$ cat src/rtl/neuron_o_backprop.sv
// Output-layer backprop step: delta = (y - target)(1 - y^2), then SGD update of w_1, w_2, b.
// One shared Q8.24 multiplier is sequenced by a nine-state FSM; results land together at DONE.
module neuron_o_backprop #(
  parameter int WIDTH = 32,
  parameter int FBITS = 24
) (
  input  logic                    clock,
  input  logic                    reset,
  input  logic                    enable,
  input  logic                    start,
  input  logic signed [WIDTH-1:0] y,
  input  logic signed [WIDTH-1:0] target,
  input  logic signed [WIDTH-1:0] a_1,
  input  logic signed [WIDTH-1:0] a_2,
  input  logic signed [WIDTH-1:0] w_1,
  input  logic signed [WIDTH-1:0] w_2,
  input  logic signed [WIDTH-1:0] b,
  input  logic signed [WIDTH-1:0] lr,
  output logic signed [WIDTH-1:0] delta,
  output logic signed [WIDTH-1:0] w_1_new,
  output logic signed [WIDTH-1:0] w_2_new,
  output logic signed [WIDTH-1:0] b_new,
  output logic                    busy,
  output logic                    done,
  output logic [3:0]              dbg_state_o
);

  localparam logic signed [WIDTH-1:0] ONE = {{(WIDTH-FBITS-1){1'b0}}, 1'b1, {FBITS{1'b0}}};

  typedef enum logic [3:0] {
    IDLE = 4'd0,
    ERR  = 4'd1,
    DER  = 4'd2,
    DEL  = 4'd3,
    SCL  = 4'd4,
    G1   = 4'd5,
    G2   = 4'd6,
    GB   = 4'd7,
    DONE = 4'd8
  } state_t;

  state_t state_q;

  logic signed [WIDTH-1:0] y_q, target_q, a1_q, a2_q, w1_q, w2_q, b_q, lr_q;
  logic signed [WIDTH-1:0] e_q, p_q, d_q, dl_q, s_q, w1n_q, w2n_q;
  logic signed [WIDTH-1:0] delta_q, w1_new_q, w2_new_q, b_new_q;
  logic                    busy_q, done_q;

  logic signed [WIDTH-1:0]   mul_a, mul_b, mul_res;
  logic signed [2*WIDTH-1:0] mul_full;
  logic signed [WIDTH-1:0]   bn_d;

  // Operand select for the shared multiplier; states without a product feed zeros.
  always_comb begin
    mul_a = '0;
    mul_b = '0;
    case (state_q)
      ERR:     begin mul_a = y_q;  mul_b = y_q;  end
      DEL:     begin mul_a = e_q;  mul_b = d_q;  end
      SCL:     begin mul_a = lr_q; mul_b = dl_q; end
      G1:      begin mul_a = s_q;  mul_b = a1_q; end
      G2:      begin mul_a = s_q;  mul_b = a2_q; end
      default: begin mul_a = '0;   mul_b = '0;   end
    endcase
  end

  // Full-width signed product, arithmetic shift floors toward -inf, then wrap to WIDTH.
  assign mul_full = mul_a * mul_b;
  assign mul_res  = WIDTH'(mul_full >>> FBITS);
  assign bn_d     = b_q - s_q;

  always_ff @(posedge clock) begin
    if (reset) begin
      state_q  <= IDLE;
      y_q      <= '0; target_q <= '0; a1_q <= '0; a2_q <= '0;
      w1_q     <= '0; w2_q     <= '0; b_q  <= '0; lr_q <= '0;
      e_q      <= '0; p_q      <= '0; d_q  <= '0; dl_q <= '0;
      s_q      <= '0; w1n_q    <= '0; w2n_q <= '0;
      delta_q  <= '0; w1_new_q <= '0; w2_new_q <= '0; b_new_q <= '0;
      busy_q   <= 1'b0;
      done_q   <= 1'b0;
    end else if (enable) begin
      case (state_q)
        IDLE: begin
          if (start) begin
            y_q <= y; target_q <= target; a1_q <= a_1; a2_q <= a_2;
            w1_q <= w_1; w2_q <= w_2; b_q <= b; lr_q <= lr;
            busy_q  <= 1'b1;
            state_q <= ERR;
          end
        end
        ERR: begin
          e_q     <= y_q - target_q;
          p_q     <= mul_res;
          state_q <= DER;
        end
        DER: begin
          d_q     <= ONE - p_q;
          state_q <= DEL;
        end
        DEL: begin
          dl_q    <= mul_res;
          state_q <= SCL;
        end
        SCL: begin
          s_q     <= mul_res;
          state_q <= G1;
        end
        G1: begin
          w1n_q   <= w1_q - mul_res;
          state_q <= G2;
        end
        G2: begin
          w2n_q   <= w2_q - mul_res;
          state_q <= GB;
        end
        GB: begin
          // Publish on entry to DONE so outputs and the done pulse appear together.
          delta_q  <= dl_q;
          w1_new_q <= w1n_q;
          w2_new_q <= w2n_q;
          b_new_q  <= bn_d;
          done_q   <= 1'b1;
          state_q  <= DONE;
        end
        DONE: begin
          done_q  <= 1'b0;
          busy_q  <= 1'b0;
          state_q <= IDLE;
        end
        default: state_q <= IDLE;
      endcase
    end
  end

  assign delta       = delta_q;
  assign w_1_new     = w1_new_q;
  assign w_2_new     = w2_new_q;
  assign b_new       = b_new_q;
  assign busy        = busy_q;
  assign done        = done_q;
  assign dbg_state_o = state_q;

endmodule

$ cat config.mk
export PLATFORM = asap7
export DESIGN_NAME = neuron_o_backprop
export DESIGN_NICKNAME = d
export VERILOG_FILES = /design/src/rtl/neuron_o_backprop.sv
export SDC_FILE = /design/constraint.sdc
export NUM_CORES = 2
export LEC_CHECK = 0
export BUFFER_PORTS_ARGS = -buffer_cell BUFx3_ASAP7_75t_R
export CAP_MARGIN = 5
export CORE_MARGIN = 1
export CORE_UTILIZATION = 50
export CORNER = WC
export CTS_BUF_LIST = BUFx8_ASAP7_75t_R
export DETAILED_ROUTE_END_ITERATION = 10
export PLACE_DENSITY = 0.79
export SLEW_MARGIN = 5
export SYNTH_ARGS = -nofsm -noshare
export SYNTH_HDL_FRONTEND = slang
export SYNTH_SLANG_ARGS = --single-unit
export TNS_END_PERCENT = 10
$ cat constraint.sdc
# times in ps, capacitances in fF
create_clock -name clock -period 4050 [get_ports clock]
set_clock_uncertainty 5 [all_clocks]
set_input_delay 607.5 -clock clock [delete_from_list [all_inputs] [get_ports clock]]
set_output_delay 607.5 -clock clock [all_outputs]
set_load 10 [all_outputs]
==> flow_summary.ini <==
[sta]
slew_violations = 64
rsz0062_at_grt = false
period_minus_slack_ps = 2818
setup_tns_ps = 0
timing.final.ws_setup_ps = 1232
final_hold_viol_count = 0
setup_violations = 0
min_period_over_period_pct = 69.6
tightest_slew_ps = 347
relSlewSlack_pct = -8.33
max_clock_freq_ghz = 0.355

[drt]
ant_nets = 0
drt-total-wl_um = 25200
dr.first_iter.drc_count = 1921
wl_m3_um = 12700
drc = 0
viasPerCell = 7.83
m4RoutedLength_um = 3760
vias = 71200
wl_per_cell_um = 2.78
m2Wirelength_um = 7260
routed.top_layer = M7
drt_first_pass_iters = 5

[setup_path]
r2r-end = w2n_q[30]$_SDFFE_PP0P_
critPathBufInv = 8
critPathKind = flop to flop
rr_startpoint = dbg_state_o[3]$_SDFFE_PP0P_
critPathMostFrequentCell = FAx1
critPathTopFamily = adder cells
start_kind = flop
arrival_ps = 2924
slowest_delay_ps = 181
path_max_fanout = 45
worst_path_max_delay_cell = FAx1
r2r_setup_slack_ps = 1232
cp_data_required_time_ps = 4157
cp-end-kind = flop
rr_worst_depth = 40
cp.depth = 40

[layout]
nNetsFinal = 9774
n_antenna_cell = 0
drive_gt1_share_pct = 31.0
post-route-util_pct = 50.0
fin_cells = 9086
area_delta_synth_final_pct = -0.519

[pwr]
vdd_drop_max_uv = 273
leakagePower_nw = 13700
cellPowerDensity_nw_per_um2 = 422

[clock_tree]
postCtsHoldBufs = 0
cts_max_level = 3
clock_latency_ps = 143
post-cts-setup-buffers = 0
cts_tree = built
clock-sinks = 614
clk_pin_slew_ps = 25
cts-root-buf = BUFx8
clockBufferDepth = 3
cts_resized = 0
numCtsBuffers = 70

[status]
status = finished, violations left
violations = slew limit

[synthesis]
netlist_area_um2 = 1030
synthArstFlopShare_pct = 0
netlist_instances = 9133
ys.flop_type = DFFHQNx1
yosysWarningCount = 1
synth_seq_cells = 614
synth_cell_types = 51
syn_area_per_cell_um2 = 0.112
yosysSeqAreaShare_pct = 17.5
syn_nets = 10300

[floorplan]
start_util_pct = 50.3
dieArea_um2 = 2240
rows = 167
die_h_um = 47.3
core-area_um2 = 2040
die_w_um = 47.3
io_pins = 394

[job]
drv_cap = 0

[global_routing]
grt_max_degree = 130
overflow = 0
grt_pass1_wl_um = 37800
grtUsageTotal_pct = 13.5
grt_pass1_vias = 66800

[worst_hold_path]
min_path_type = flop to flop
min_to = w2n_q[28]$_SDFFE_PP0P_
hold_depth = 1
min_from = w2n_q[28]$_SDFFE_PP0P_

[place]
preCtsSetupSlack_ps = 1311
dp_cells = 8955
dpl.hpwl_um = 20600
portBuffers = 393
gp_congestion = 0.653
==> where the power goes <==
group,leakage (nW),switching [W],internal (W)
Sequential,1600,0.0000100,0.000152
Combinational,11800,0.0000674,0.0000707
Clock,344,0.0000534,0.0000636
==> Yosys cell counts (all sizes together) (16+ instances only) <==
cell type | count | area share (%)
AND4 | 48 | 0.48
AND3 | 112 | 0.96
AOI211 | 16 | 0.27
XNOR2 | 437 | 6.8
OR2 | 184 | 1.6
OA222 | 60 | 1.0
MAJ | 228 | 2.9
FA | 903 | 18
XOR2 | 181 | 2.8
OA21 | 119 | 1.2
AOI21 | 50 | 0.57
AO221 | 28 | 0.40
INV | 1992 | 8.5
DFFHQN | 614 | 17
OAI21 | 57 | 0.65
AND2 | 160 | 1.4
BUF | 1104 | 7.9
AO21 | 165 | 1.4
OA211 | 628 | 7.1
OR3 | 149 | 1.3
NOR2 | 1017 | 8.7
OR4 | 36 | 0.36
NAND2 | 716 | 6.1
==> layout by cell type (no fill, tap or decap), types with 16 or more instances in the layout <==
master    Yosys  final
MAJx2       228    228
DFFHQNx1    614    614
BUFx2      1095     93
AO221x1      28     28
AND2x2      158    158
NAND2x1     715    715
AND4x1       45     45
INVx1      1988   1997
AOI21x1      50     50
FAx1        903    903
OA21x2      119    119
AOI211x1     16     16
OA211x2     628    628
AO21x1      159    158
OR3x1       147    147
OA222x2      60     60
OR2x2       184    184
OR4x1        36     35
XNOR2x2     428    428
AND3x1      112    112
OAI21x1      57     57
BUFx8         0     94
NOR2x1     1017   1017
XOR2x2      180    180
BUFx3         5    402
==> cells by family (layout without fill, tap and decap cells) <==
logic type | count (synthesis) | after routing | share of synthesized area (%)
AND/OR/NAND/NOR | 2456 | 2456 | 21.3
XOR/XNOR | 618 | 618 | 9.68
adder cells (fa/ha/maj) | 1131 | 1131 | 20.9
AO/OA/AOI/OAI | 1218 | 1218 | 14.3
buffers and inverters | 3096 | 2631 | 16.4
flip-flops | 614 | 614 | 17.5
==> cell type report <==
class / instances / area (um^2)
Inverter: 1992 / 87.3
Multi-Input combinational cell: 5423 / 679
Fill cell: 9403 / 1020
Tap cell: 418 / 12.2
Clock buffer: 94 / 16.4
Sequential cell: 614 / 179
Timing Repair Buffer: 510 / 43.8
Clock inverter: 35 / 3.02
==> how the worst max path moves through the flow <==
| stage | slack (ps) | from | end |
|---|---|---|---|
| 2_1_floorplan | 1537 | dbg_state_o[1]$_SDFFE_PP0P_ | w2n_q[30]$_SDFFE_PP0P_ |
| 3_3_place_gp | 1310 | dbg_state_o[3]$_SDFFE_PP0P_ | w2n_q[30]$_SDFFE_PP0P_ |
| 3_5_place_dp | 1311 | dbg_state_o[3]$_SDFFE_PP0P_ | w2n_q[30]$_SDFFE_PP0P_ |
| 4_1_cts | 1299 | dbg_state_o[3]$_SDFFE_PP0P_ | w2n_q[30]$_SDFFE_PP0P_ |
| 5_1_grt | 1166 | dbg_state_o[3]$_SDFFE_PP0P_ | w2n_q[30]$_SDFFE_PP0P_ |
| 6_report | 1232 | dbg_state_o[3]$_SDFFE_PP0P_ | w2n_q[30]$_SDFFE_PP0P_ |
==> metal layers <==
metal | GRT usage (%) | vias up
M7 | 0.0273 | -
M6 | 0.0167 | 2
M5 | 5.11 | 16
M4 | 4.32 | 800
M3 | 28.0 | 6104
M2 | 28.3 | 39800
M1 | - | 24500
==> per-stage QoR <==
step / hold WS, ps / power [W] / instance area, um^2
after floorplan: 73.0 / 0.000303 / 1030
after global placement: 81.3 / 0.000314 / 1000
after detailed placement: 80.9 / 0.000316 / 1000
after CTS: 81.8 / 0.000429 / 1020
after global routing: 85.8 / 0.000440 / 1020
final: 82.3 / 0.000431 / 1020
Power figures use the tool's default switching activity.
